===== config.mk =====
export PLATFORM = ihp-sg13g2
export DESIGN_NAME = tx_symbol_serializer_flat
export DESIGN_NICKNAME = d
export VERILOG_FILES = /design/src/rtl/tx_symbol_serializer_if.sv /design/src/rtl/tx_symbol_serializer.sv /design/src/flat_wrapper.sv
export SDC_FILE = /design/constraint.sdc
export NUM_CORES = 1
export LEC_CHECK = 0
export BUFFER_PORTS_ARGS = -buffer_cell sg13g2_buf_2
export CORE_MARGIN = 24
export CORE_UTILIZATION = 55
export CTS_CLUSTER_SIZE = 8
export DETAILED_ROUTE_END_ITERATION = 12
export PLACE_DENSITY_LB_ADDON = 0.12
export REMOVE_ABC_BUFFERS = 1
export SYNTH_ARGS = -nofsm -noshare
export SYNTH_HDL_FRONTEND = slang
export SYNTH_SLANG_ARGS = --single-unit

===== constraint.sdc =====
create_clock -name CLK -period 2.8 [get_ports CLK]
set_clock_uncertainty 0.15 [all_clocks]
set_input_delay 0.56 -clock CLK [delete_from_list [all_inputs] [get_ports CLK]]
set_output_delay 0.56 -clock CLK [all_outputs]
set_load 0.01 [all_outputs]

===== src/rtl/tx_symbol_serializer_if.sv =====
// rtl/tx_symbol_serializer_if.sv - word handshake between symbol source and serializer
interface tx_symbol_serializer_if #(
    parameter int SYM_WIDTH = 10,
    parameter int MAX_SYMS  = 4
);
    localparam int CNT_W = $clog2(MAX_SYMS + 1);

    logic                          IN_VALID;
    logic                          IN_READY;
    logic [SYM_WIDTH*MAX_SYMS-1:0] IN_DATA;
    logic [CNT_W-1:0]              IN_COUNT;

    modport master (
        output IN_VALID,
        output IN_DATA,
        output IN_COUNT,
        input  IN_READY
    );

    modport slave (
        input  IN_VALID,
        input  IN_DATA,
        input  IN_COUNT,
        output IN_READY
    );
endinterface


===== src/rtl/tx_symbol_serializer.sv =====
// rtl/tx_symbol_serializer.sv - variable-length symbol word to serial bit stream with idle fill
module tx_symbol_serializer #(
    parameter int                   SYM_WIDTH = 10,
    parameter int                   MAX_SYMS  = 4,
    parameter logic [SYM_WIDTH-1:0] IDLE_SYM  = 10'h17C
) (
    input  logic                      CLK,
    input  logic                      RESET_SER,
    input  logic                      ENB,
    tx_symbol_serializer_if.slave     in_if,
    output logic                      OUT_SERIAL,
    output logic                      OUT_SYM_START,
    output logic                      OUT_IDLE,
    output logic                      ERR
);
    localparam int CNT_W  = $clog2(MAX_SYMS + 1);
    localparam int BC_W   = $clog2(SYM_WIDTH);
    localparam int REM_W  = (MAX_SYMS > 1) ? $clog2(MAX_SYMS) : 1;
    localparam int WORD_W = SYM_WIDTH * MAX_SYMS;

    logic [SYM_WIDTH-1:0] sr;
    logic [BC_W-1:0]      bc;
    logic [WORD_W-1:0]    word_buf;
    logic [REM_W-1:0]     rem;

    logic                 boundary;
    logic                 accept;
    logic                 count_ok;

    logic [SYM_WIDTH-1:0] load_sym;
    logic                 load_idle;
    logic [WORD_W-1:0]    word_buf_n;
    logic [REM_W-1:0]     rem_n;

    assign boundary = (bc == BC_W'(SYM_WIDTH - 1));

    // Gating with RESET_SER keeps the source from handing over a word that
    // the reset edge would immediately discard.
    assign in_if.IN_READY = RESET_SER && ENB && boundary && (rem == '0);
    assign accept         = in_if.IN_VALID && in_if.IN_READY;
    assign count_ok       = (in_if.IN_COUNT != '0) &&
                            (in_if.IN_COUNT <= CNT_W'(MAX_SYMS));

    // Buffered symbols always win over a new word, so a word drains fully
    // even after ENB falls; with nothing pending the line is idle-filled.
    always_comb begin
        load_sym   = IDLE_SYM;
        load_idle  = 1'b1;
        word_buf_n = word_buf;
        rem_n      = rem;
        if (boundary) begin
            if (rem != '0) begin
                load_sym   = word_buf[SYM_WIDTH-1:0];
                load_idle  = 1'b0;
                word_buf_n = word_buf >> SYM_WIDTH;
                rem_n      = rem - 1'b1;
            end else if (accept && count_ok) begin
                load_sym   = in_if.IN_DATA[SYM_WIDTH-1:0];
                load_idle  = 1'b0;
                word_buf_n = in_if.IN_DATA >> SYM_WIDTH;
                rem_n      = REM_W'(in_if.IN_COUNT - 1'b1);
            end
        end
    end

    always_ff @(posedge CLK) begin
        if (!RESET_SER) begin
            sr            <= '0;
            bc            <= BC_W'(SYM_WIDTH - 1);
            word_buf      <= '0;
            rem           <= '0;
            OUT_SERIAL    <= 1'b0;
            OUT_SYM_START <= 1'b0;
            OUT_IDLE      <= 1'b1;
            ERR           <= 1'b0;
        end else begin
            ERR <= accept && !count_ok;
            if (boundary) begin
                OUT_SERIAL    <= load_sym[0];
                sr            <= load_sym >> 1;
                bc            <= '0;
                OUT_SYM_START <= 1'b1;
                OUT_IDLE      <= load_idle;
                word_buf      <= word_buf_n;
                rem           <= rem_n;
            end else begin
                OUT_SERIAL    <= sr[0];
                sr            <= sr >> 1;
                bc            <= bc + 1'b1;
                OUT_SYM_START <= 1'b0;
            end
        end
    end
endmodule


===== src/flat_wrapper.sv =====
// flat-port wrapper written by rule: the top's interface ports become plain ports
module tx_symbol_serializer_flat 
#(
    parameter int                   SYM_WIDTH = 10,
    parameter int                   MAX_SYMS  = 4,
    parameter logic [SYM_WIDTH-1:0] IDLE_SYM  = 10'h17C
)
  (CLK, RESET_SER, ENB, OUT_SERIAL, OUT_SYM_START, OUT_IDLE, ERR, in_if_IN_VALID, in_if_IN_DATA, in_if_IN_COUNT, in_if_IN_READY);
  tx_symbol_serializer_if #(.SYM_WIDTH(SYM_WIDTH), .MAX_SYMS(MAX_SYMS)) in_if_i ();
  input  logic CLK;
  input  logic RESET_SER;
  input  logic ENB;
  output logic OUT_SERIAL;
  output logic OUT_SYM_START;
  output logic OUT_IDLE;
  output logic ERR;
  input wire logic [$bits(in_if_i.IN_VALID)-1:0] in_if_IN_VALID;
  input wire logic [$bits(in_if_i.IN_DATA)-1:0] in_if_IN_DATA;
  input wire logic [$bits(in_if_i.IN_COUNT)-1:0] in_if_IN_COUNT;
  output wire logic [$bits(in_if_i.IN_READY)-1:0] in_if_IN_READY;
  assign in_if_i.IN_VALID = in_if_IN_VALID;
  assign in_if_i.IN_DATA = in_if_IN_DATA;
  assign in_if_i.IN_COUNT = in_if_IN_COUNT;
  assign in_if_IN_READY = in_if_i.IN_READY;
  tx_symbol_serializer #(.SYM_WIDTH(SYM_WIDTH), .MAX_SYMS(MAX_SYMS), .IDLE_SYM(IDLE_SYM)) u_core (.CLK(CLK), .RESET_SER(RESET_SER), .ENB(ENB), .in_if(in_if_i), .OUT_SERIAL(OUT_SERIAL), .OUT_SYM_START(OUT_SYM_START), .OUT_IDLE(OUT_IDLE), .ERR(ERR));
endmodule

# Word level (Yosys, flattened, before mapping)
# Index checks and enable logic that the tools add are counted.
# word_totals
reg_bits	60
input_bits	47
output_inout_bits	5
word_cells	41
# classes
add_sub_neg	3
n_lt_le_gt_ge	1
n_eq_ne	1
muxes	12
bitwise	1
reduce_logical	14
# ops
cell	n
$mux 40	2
$mux 10	2
$mux 9	1
$logic_and 1x1->1	7
$add 4x1->4 const B	1
$eq 4x4->1 const B	1
$mux 1	4
$mux 2	2
$mux 4	1
$reduce_bool 2->1	2
$sub 2x1->2 const B	2
$le 3x3->1 const B	1
$reduce_bool 3->1	1
$logic_not 2->1	1
$reduce_and 2->1	1
$reduce_or 2->1	1
$logic_not 1->1	1
$not 1->1	1

# Logic depth before layout (Yosys ltp)
# Gate-level depths: netlist of run 1.
# logic_depth
ltp_word	8
mapped_depth	6
mapped_depth_nobuf	4

# Least setup slack after synthesis of run 1
# No wires, ideal clock.
# synth_path
path_kind	in2out
start	in RESET_SER
end	out in_if_IN_READY
t_arrival_ns	0.899
required_time_ns	2.090
setup_slack_ns	1.191
cell_stages	3
path_buffers	0
path_cell_list	inv_1 > nor3_2 > and2_1
# synth_between
elab_chain_cells	3
# synth_rtl
item	line_no	text
start, declared	flat_wrapper.sv:11	input logic RESET_SER;
$logic_and 1x1->1 (3 in a row)	tx_symbol_serializer.sv:39	assign in_if.IN_READY = RESET_SER && ENB && boundary && (rem == '0);
end, declared	flat_wrapper.sv:20	output wire logic [$bits(in_if_i.IN_READY)-1:0] in_if_IN_READY;
# No other way between the ends.

# Final worst setup path of run 1
# Ends and elaborated chain as after synthesis.

==> results of run 1 <==
## Yosys cell counts
cell type   n
tiehi       1
nand3_1     1
o21ai_1    31
xor2_1      1
a22oi_1     1
inv_1      33
or3_1       1
and2_1      3
nand2_2     1
nor4_1      1
buf_2       1
nor2b_1     2
nand2b_1    2
nor3_1      2
buf_4       2
or4_1       1
a221oi_1   21
nor2_1     24
mux2_1     20
a21oi_1    12
a21o_1      5
nor2_2      2
or2_1       1
xnor2_1     2
and3_1      3
dfrbpq_1   49
nand4_1    15
nor3_2      1
nand2_1    11
buf_1      15
## power groups by stage
stage	Clock, W	Combinational (W)	Sequential (W)
after floorplan	0	0.000110	0.00103
after global placement	0	0.000177	0.00103
after detailed placement	0	0.000180	0.00103
after CTS	0.000294	0.000180	0.00102
after global routing	0.000315	0.000205	0.00102
final	0.000283	0.000182	0.00102
## flip-flops by register name, indices dropped and copies added (netlist names)
register / cells
u_core.rem: 2
u_core.OUT_SERIAL: 1
u_core.ERR: 1
u_core.OUT_SYM_START: 1
u_core.sr: 9
u_core.word_buf: 30
u_core.OUT_IDLE: 1
u_core.bc: 4
## through the flow
step / instance area (sq um) / instances / util, % / setup WS, ns / hold slack (ns)
CTS: 5550 / 385 / 70.4 / 1.02 / 0.158
global placement: 5380 / 369 / 68.3 / 0.903 / 0.138
global route: 5550 / 385 / 70.4 / 0.948 / 0.180
detailed placement: 5380 / 369 / 68.3 / 0.834 / 0.141
finish: 5550 / 385 / 70.4 / 1.02 / 0.155
floorplan: 4750 / 295 / - / 0.806 / 0.126
## worst max-delay path, delay by kind of cell
kind / cells / cell delay (ns)
buffers and inverters: 3 / 0.26
and+or+nand+nor: 2 / 0.25
## path summary, 6_finish.rpt
path                                    startpoint                                to  slack (ns)  cells after the start
setup / recovery                         RESET_SER                    in_if_IN_READY        1.02                      5
hold / removal    u_core.word_buf[29]$_SDFFE_PN0P_  u_core.word_buf[29]$_SDFFE_PN0P_        0.16                      2
hold reg to reg   u_core.word_buf[29]$_SDFFE_PN0P_  u_core.word_buf[29]$_SDFFE_PN0P_        0.16                      2
setup reg to reg           u_core.bc[0]$_SDFF_PN1_  u_core.word_buf[27]$_SDFFE_PN0P_        1.15                      6
## cell families after synthesis
kind of cell           synth area share, %
AO/OA/AOI/OAI                         16.9
XOR/XNOR                             0.957
buffers and inverters                 7.17
flip-flops                            52.7
multiplexers                          7.97
other                                0.159
AND/OR/NAND/NOR                       14.1
## cell type report
class	instances	share of cell area (%)
clock buffer	9	2.35
tie	49	6.41
timing repair buffer	74	11.3
inverter	33	3.24
sequential	49	43.2
multi-input combinational	164	32.7
clock inverter	7	0.686
## per-layer routing
metal	GRT usage, %	vias to the layer above	routed length (microns)
Metal5	0	-	0
Metal4	0	0	268
Metal3	9.79	39	3820
Metal2	16.9	942	4910
Metal1	-	1155	-
==> results.md, run 1 <==
- Status: finished, final reports clean
- Port Buf Inserts: 51
- Share of layout cells above drive strength 1: 16.6%
- Io pins: 52
- Minimum clock period: 1.78 ns
- Via density per instance: 5.55
- Max Cap Viol: 0
- Post-synthesis instance total: 265
- Sequential fraction of the synthesis area: 52.7%
- Flip-flop and latch area: 0.00240 sq mm
- Reg power frac: 68.6%
- Synth area leaders: dfrbpq_1 (53%), mux2_1 (8.0%), a221oi_1 (6.7%)
- Max-fanout violation count: 0
- Sw power: 0.000280 W
- Max clock buf depth: 2
- RSZ-0062 raised after global routing: no
- Setup violators final: 0
- First-pass GRT wire length: 14000 microns
- Clock network latency to the later pin of the worst-skew pair: 0.23 ns
- Grt total ovfl: 0
- WP data arrival: 1.07 ns
- N_taps: 0
- Data required time of the critical path: 2.09 ns
- Antenna viol nets, final: 0
- Initial core utilization: 57.7%
- H-tree depth: 3
- Hold-fix buffers at CTS: 0
- Initial DRC count: 136
- Synth area leader: dfrbpq_1
- Crit path launch type: input port
- Synth Register Bits: 49
- First-pass DRT Iterations: 4
- CORE AREA: 0.00789 sq mm
- Max Freq: 561 MHz
- Vias in the first global route: 2192
- Critical path peak fanout: 7
- Total power: 0.00148 W
- HPWL Detailed: 7110 microns
- Antenna cells: 0
- Max Slew Vio Count: 0
- Final worst-path cycle share: 63.7%
- Cells along the critical path: buf_2 > inv_1 > nor3_2 > and2_1 > buf_2
- Die ar.: 0.0193 sq mm
- Clk sinks: 49
- Mean Syn Cell Area: 17.2 sq um
- Synth top area share: 52.7%
- Sw frac: 18.9%
- Most frequent CP cell: buf_2
- Die Width: 139 microns
- Largest net degree at the start of global routing: 9
- LEAKAGE: 169 nW
- Netlist Area Pre-Place: 0.00455 sq mm
- Worst-path clk slew: 0.05 ns
- Final Net Count: 427
- Postcts setup bufs: 0
- P&R area growth vs syn: 22.0%
- VDD IR max: 0.00311 V
- Area of the multi-input gates: 0.00182 sq mm
- Slowest CP cell: nor3_2
- Unique masters post-synth: 30
- Routed wire length: 9000 microns
- Inserted Clock Buffers: 9
- Combinational share of power: 12.3%
- Final setup TNS: 0 ns
- Fill cells: 394
- GPL Wtd Cong: 0.499
- Wire length per cell: 23.4 microns
- Drc violations: 0
- Tot GR Track Use: 6.46%
- Row cnt: 23
- Max_slew headroom: 87.1%
- Pint: 0.00120 W
- Commonest non-fill, non-tap cell in the layout: buf_2
- Initial antenna violation count: 0
- Slew at the pin closest to its max-slew limit: 0.324 ns
- Slowest stage delay, CP: 0.13 ns
- Final hold vios: 0
- Synth warn: 1
- Crit path kind: in -> out
- Resize count post-CTS: 0
- Die Y: 139 microns
- Pwr Density: 267 mW/mm^2
- TritonCTS clock tree: done
- Worst setup EP type: output pin
- Vias: 2136
- Clk root buf: buf_4
- Worst min path class: reg -> reg
- Most frequent cells in the layout: buf_2 (51), dfrbpq_1 (49), tiehi (49)
- Clock share of power: 19.1%
No activity file was read; power rests on OpenSTA's default activity.
==> run 2: changes to the inputs <==
Settings changed: CORE_UTILIZATION 55 to 50.
Clock period 2.8 ns to 1.4 ns, I/O delays scaled along.
==> run 2 against run 1 <==
Net effect: via count is 3.5% higher; worst hold slack lost 0.098 ns; design area rose by 4.3%; largest power group unchanged.
==> results.md, run 2 (same netlist as run 1, synthesis figures left out) <==
- Clock network latency to the later pin of the worst-skew pair: 0.23 ns
- Io pins: 52
- Wire length per cell: 22.4 microns
- WHS: 0.0575 ns
- Max Slew Vio Count: 0
- First-pass DRT Iterations: 4
- Max Freq: 748 MHz
- Slew at the pin closest to its max-slew limit: 0.195 ns
- N_taps: 0
- Port Buf Inserts: 51
- Setup violators final: 0
- GPL Wtd Cong: 0.492
- Slowest CP cell: dfrbpq_2
- Clk sinks: 49
- LEAKAGE: 199 nW
- Final setup TNS: 0 ns
- Drc violations: 0
- Data required time of the critical path: 0.97 ns
- Final worst-path cycle share: 95.5%
- Minimum clock period: 1.34 ns
- Most frequent cells in the layout: buf_2 (61), tiehi (49), dfrbpq_1 (46)
- Final hold vios: 0
- Pwr Density: 520 mW/mm^2
- Max reg flops: 30
- Top Registers: u_core.word_buf x30, u_core.sr x9, u_core.bc x4
- VDD IR max: 0.00731 V
- Largest net degree at the start of global routing: 9
- Most flop-heavy register: u_core.word_buf
- Crit path kind: reg -> out
- First-pass GRT wire length: 14300 microns
- Antenna cells: 0
- Initial core utilization: 52.8%
- Worst min path class: in -> reg
- Hold Crit Depth: 3
- Fill cells: 452
- Commonest non-fill, non-tap cell in the layout: buf_2
- Crit Reg-Reg Endpoint: u_core.word_buf[13]$_SDFFE_PN0P_
- Status: finished, final reports clean
- TritonCTS clock tree: done
- Delay-heaviest family, CP: simple AND/OR/NAND/NOR gates
- Vias in the first global route: 2275
- Initial DRC count: 182
- Via density per instance: 5.35
- H-tree depth: 3
- Share of layout cells above drive strength 1: 19.4%
- Final worst setup slack: 0.0635 ns
- Die Y: 143 microns
- Max_slew headroom: 92.2%
- Worst-path clk slew: 0.05 ns
- Crit path buf inv count: 1
- Hold-fix buffers at CTS: 0
- Initial antenna violation count: 0
- Die ar.: 0.0206 sq mm
- P&R area growth vs syn: 27.3%
- Min-delay src: in_if_IN_DATA[34]
- Routed wire length: 9270 microns
- Final Net Count: 455
- WP data arrival: 0.91 ns
- Critical path peak fanout: 3
- Slowest stage delay, CP: 0.20 ns
- CORE AREA: 0.00862 sq mm
- Utilization after layout: 67.2%
- HPWL Detailed: 7290 microns
- Max Cap Viol: 0
- Vias: 2211
- Inserted Clock Buffers: 9
- Total power: 0.00301 W
- Max-fanout violation count: 0
- Tot GR Track Use: 6.42%
- Worst setup EP type: output pin
- Row cnt: 24
- Worst setup slack after placement: -0.0613 ns
- Reg2Reg Depth: 5
- Grt total ovfl: 0
- RSZ-0062 raised after global routing: yes
- Crit path launch type: register
- Max clock buf depth: 2
- Reg2reg setup slack: 0.10 ns
- Cells along the critical path: nand2b_2 > nor3_2 > and2_1 > buf_2
- Worst r2r src: u_core.bc[3]$_SDFF_PN1_
- Clk root buf: buf_4
- Antenna viol nets, final: 0
- Die Width: 143 microns
- Hold-critical path endpoint: u_core.word_buf[24]$_SDFFE_PN0P_
run 2: cell types whose count changed in the layout (fill, tap and decap cells not counted), sizes merged:
cell,before,now
buf,83,111
run 2: per-stage QoR:
step / instance area (sq um) / cells
floorplan: 4750 / 295
global placement: 5540 / 387
detailed placement: 5540 / 387
CTS: 5720 / 405
global route: 5790 / 413
finish: 5790 / 413
run 2: worst max-delay path by stage:
stage	from	end	cells past startpoint
floorplan	u_core.rem[0]$_SDFFE_PN0P_	u_core.word_buf[0]$_SDFFE_PN0P_	3
global placement	in_if_IN_COUNT[0]	u_core.word_buf[9]$_SDFFE_PN0P_	6
detailed placement	in_if_IN_COUNT[0]	u_core.word_buf[13]$_SDFFE_PN0P_	6
CTS	u_core.rem[0]$_SDFFE_PN0P_	in_if_IN_READY	4
global route	u_core.bc[1]$_SDFF_PP0_	in_if_IN_READY	4
finish	u_core.bc[2]$_SDFF_PP0_	in_if_IN_READY	4
run 2: cell type report:
| cell class | instances | area (sq um) | area share (%) |
|---|---|---|---|
| Multi-Input combinational cell | 164 | 1830 | 31.5 |
| Clock buffer | 9 | 131 | 2.25 |
| Inverter | 33 | 180 | 3.10 |
| Timing Repair Buffer | 102 | 858 | 14.8 |
| Sequential cell | 49 | 2410 | 41.5 |
| Tie cell | 49 | 356 | 6.14 |
| Clock inverter | 7 | 38.1 | 0.658 |
run 2: worst reg2reg max path: stages (launching register included):
cell and delay (ns):
dfrbpq_1 0.22, nor2b_1 0.15, nand2_2 0.13, a21o_1 0.19, buf_2 0.13, a221oi_1 0.18
run 2: timing repair:
item                       CTS  global route
setup buffers                2             8
pin swaps                    2             3
cloned                       0             0
setup endpoints to repair    1            18
gates resized for setup      2             5
hold endpoints to repair     0             0
run 2: power breakdown:
group          internal, W  switching (W)
Clock             0.000252       0.000323
Combinational     0.000173       0.000230
Sequential         0.00201      0.0000285
run 2: layer usage:
metal | vias up | global-route usage, % | wire length [microns]
Metal5 | - | 0 | 0
Metal4 | 0 | 0 | 135
Metal3 | 20 | 9.66 | 3920
Metal2 | 978 | 16.9 | 5210
Metal1 | 1213 | - | -
==> run 3: changes to the inputs <==
--- a/constraint.sdc
+++ b/constraint.sdc
@@ -4,2 +4,2 @@
 set_output_delay 0.28 -clock CLK [all_outputs]
-set_load 0.01 [all_outputs]
+set_load 0.05 [all_outputs]
==> run 3 against run 2 <==
Net effect: clock-buffer cell count unchanged; sequential share of layout area down 0.14 points; final cell count down 0.24%; via count up 0.63%; largest cell class unchanged; wire length up 2.2%; setup slack worse by 0.022 ns; die area unchanged; highest routed layer unchanged; clock power about the same.
==> results.md, run 3 (same netlist as run 1, synthesis figures left out) <==
- Via density per instance: 5.40
- Slowest CP cell: dfrbpq_2
- Final worst setup slack: 0.0410 ns
- Combinational share of power: 14.4%
- Die ar.: 0.0206 sq mm
- Delay-heaviest family, CP: simple AND/OR/NAND/NOR gates
- Hold-fix buffers at CTS: 0
- Tot GR Track Use: 6.48%
- Worst setup slack after placement: -0.0357 ns
- Drc violations: 0
- Grt total ovfl: 0
- Port Buf Inserts: 51
- WP data arrival: 0.93 ns
- Final hold vios: 0
- Clk root buf: buf_4
- Hold-critical path endpoint: u_core.word_buf[21]$_SDFFE_PN0P_
- Min-delay src: in_if_IN_DATA[31]
- Max reg flops: 30
- Clock share of power: 18.9%
- Data required time of the critical path: 0.97 ns
- Worst min path class: in -> reg
- Die Y: 143 microns
- Clk sinks: 49
- Metal2 wire length: 5330 microns
- Crit path launch type: register
- WL Metal4: 219 microns
- HPWL Detailed: 7370 microns
- Critical path peak fanout: 5
- Max Freq: 736 MHz
- Cells along the critical path: nand2b_1 > nor3_2 > and2_2 > buf_8
- Die Width: 143 microns
- Most frequent cells in the layout: buf_2 (59), tiehi (49), dfrbpq_1 (45)
- Final instance area: 0.00582 sq mm
- Crit Reg-Reg Endpoint: u_core.word_buf[16]$_SDFFE_PN0P_
- Sw frac: 19.8%
- Crit path kind: reg -> out
- Hold Crit Depth: 3
- Max clock buf depth: 2
- GPL Wtd Cong: 0.490
- Most flop-heavy register: u_core.word_buf
- Metal3 wire len: 3920 microns
- Reg power frac: 66.7%
- Antenna cells: 0
- Max-fanout violation count: 0
- Max Slew Vio Count: 0
- Pwr Density: 524 mW/mm^2
- CORE AREA: 0.00862 sq mm
- Sw power: 0.000603 W
- P&R area growth vs syn: 27.8%
- Clock network latency to the later pin of the worst-skew pair: 0.23 ns
- TritonCTS clock tree: done
- H-tree depth: 3
- Reg2reg setup slack: 0.15 ns
- Antenna viol nets, final: 0
- Fill cells: 448
- First-pass DRT Iterations: 4
- Commonest non-fill, non-tap cell in the layout: buf_2
- Worst-path clk slew: 0.05 ns
- Final Net Count: 454
- Pint: 0.00245 W
- First-pass GRT wire length: 14500 microns
- Setup violators final: 0
- Routed wire length: 9480 microns
- Final worst-path cycle share: 97.1%
- Minimum clock period: 1.36 ns
- Top Registers: u_core.word_buf x30, u_core.sr x9, u_core.bc x4
- Inserted Clock Buffers: 9
- RSZ-0062 raised after global routing: yes
- Final setup TNS: 0 ns
- Max_slew headroom: 93.1%
- Wire length per cell: 23.0 microns
- Status: finished, final reports clean
- Slew at the pin closest to its max-slew limit: 0.172 ns
- Row cnt: 24
- Initial DRC count: 155
- Vias: 2225
- Vias in the first global route: 2289
- Io pins: 52
- Share of layout cells above drive strength 1: 20.1%
- LEAKAGE: 199 nW
- Initial antenna violation count: 0
- Max Cap Viol: 0
- Initial core utilization: 52.8%
- Largest net degree at the start of global routing: 9
- Post-DP Area: 0.00556 sq mm
- Reg2Reg Depth: 5
- Worst setup EP type: output pin
- Worst r2r src: u_core.rem[0]$_SDFFE_PN0P_
- N_taps: 0
- Slowest stage delay, CP: 0.21 ns
- VDD IR max: 0.00517 V
- Crit path buf inv count: 1
## run 3: what timing repair did
action                                  in CTS  in global routing
pin swaps                                    2                  2
setup buffers                                1                  7
resized for setup                            5                  5
endpoints found under the setup margin       1                  8
## run 3: layout make-up
class	instances	area, sq um	share of cell area, %
Sequential cell	49	2410	41.4
Tie cell	49	356	6.11
Inverter	33	180	3.09
Timing Repair Buffer	101	878	15.1
Clock inverter	7	38.1	0.655
Multi-Input combinational cell	164	1830	31.4
Clock buffer	9	131	2.25
## run 3: worst max-delay path by stage
stage / depth (start not counted) / endpoint / slack (ns) / from
after detailed placement: 6 / u_core.word_buf[13]$_SDFFE_PN0P_ / -0.04 / in_if_IN_COUNT[0]
after floorplan: 4 / u_core.ERR$_SDFF_PN0_ / -0.18 / u_core.rem[0]$_SDFFE_PN0P_
final: 4 / in_if_IN_READY / 0.04 / u_core.bc[1]$_SDFF_PP0_
after global placement: 7 / u_core.word_buf[16]$_SDFFE_PN0P_ / -0.005 / in_if_IN_COUNT[0]
after CTS: 4 / in_if_IN_READY / 0.004 / u_core.bc[1]$_SDFF_PP0_
after global routing: 4 / in_if_IN_READY / -0.03 / u_core.bc[1]$_SDFF_PP0_
## run 3: tightest hold or removal path, cell delays in order
cell     delay, ns
buf_2         0.06
nand4_1       0.04
o21ai_1       0.04
## run 3: power by group through the flow
stage / Clock [W] / Combinational, W / Sequential [W]
finish: 0.000576 / 0.000440 / 0.00204
CTS: 0.000596 / 0.000417 / 0.00203
global placement: 0 / 0.000401 / 0.00206
global route: 0.000650 / 0.000489 / 0.00204
floorplan: 0 / 0.000223 / 0.00206
detailed placement: 0 / 0.000409 / 0.00206
## run 3: metal layers
layer,GRT usage (%),share of wire (%),vias up
Metal5,0,0,-
Metal1,-,-,1213
Metal3,9.51,41,36
Metal2,17.3,56,976
Metal4,0,2.3,0
## run 3: metrics by stage
step / util, % / power [W] / cells / hold WS (ns)
after floorplan: - / 0.00229 / 295 / 0.126
after global placement: 64.5 / 0.00246 / 388 / 0.138
after detailed placement: 64.5 / 0.00247 / 388 / 0.140
after CTS: 66.7 / 0.00305 / 405 / 0.0491
after global routing: 67.5 / 0.00318 / 412 / 0.0424
final: 67.5 / 0.00305 / 412 / 0.0582
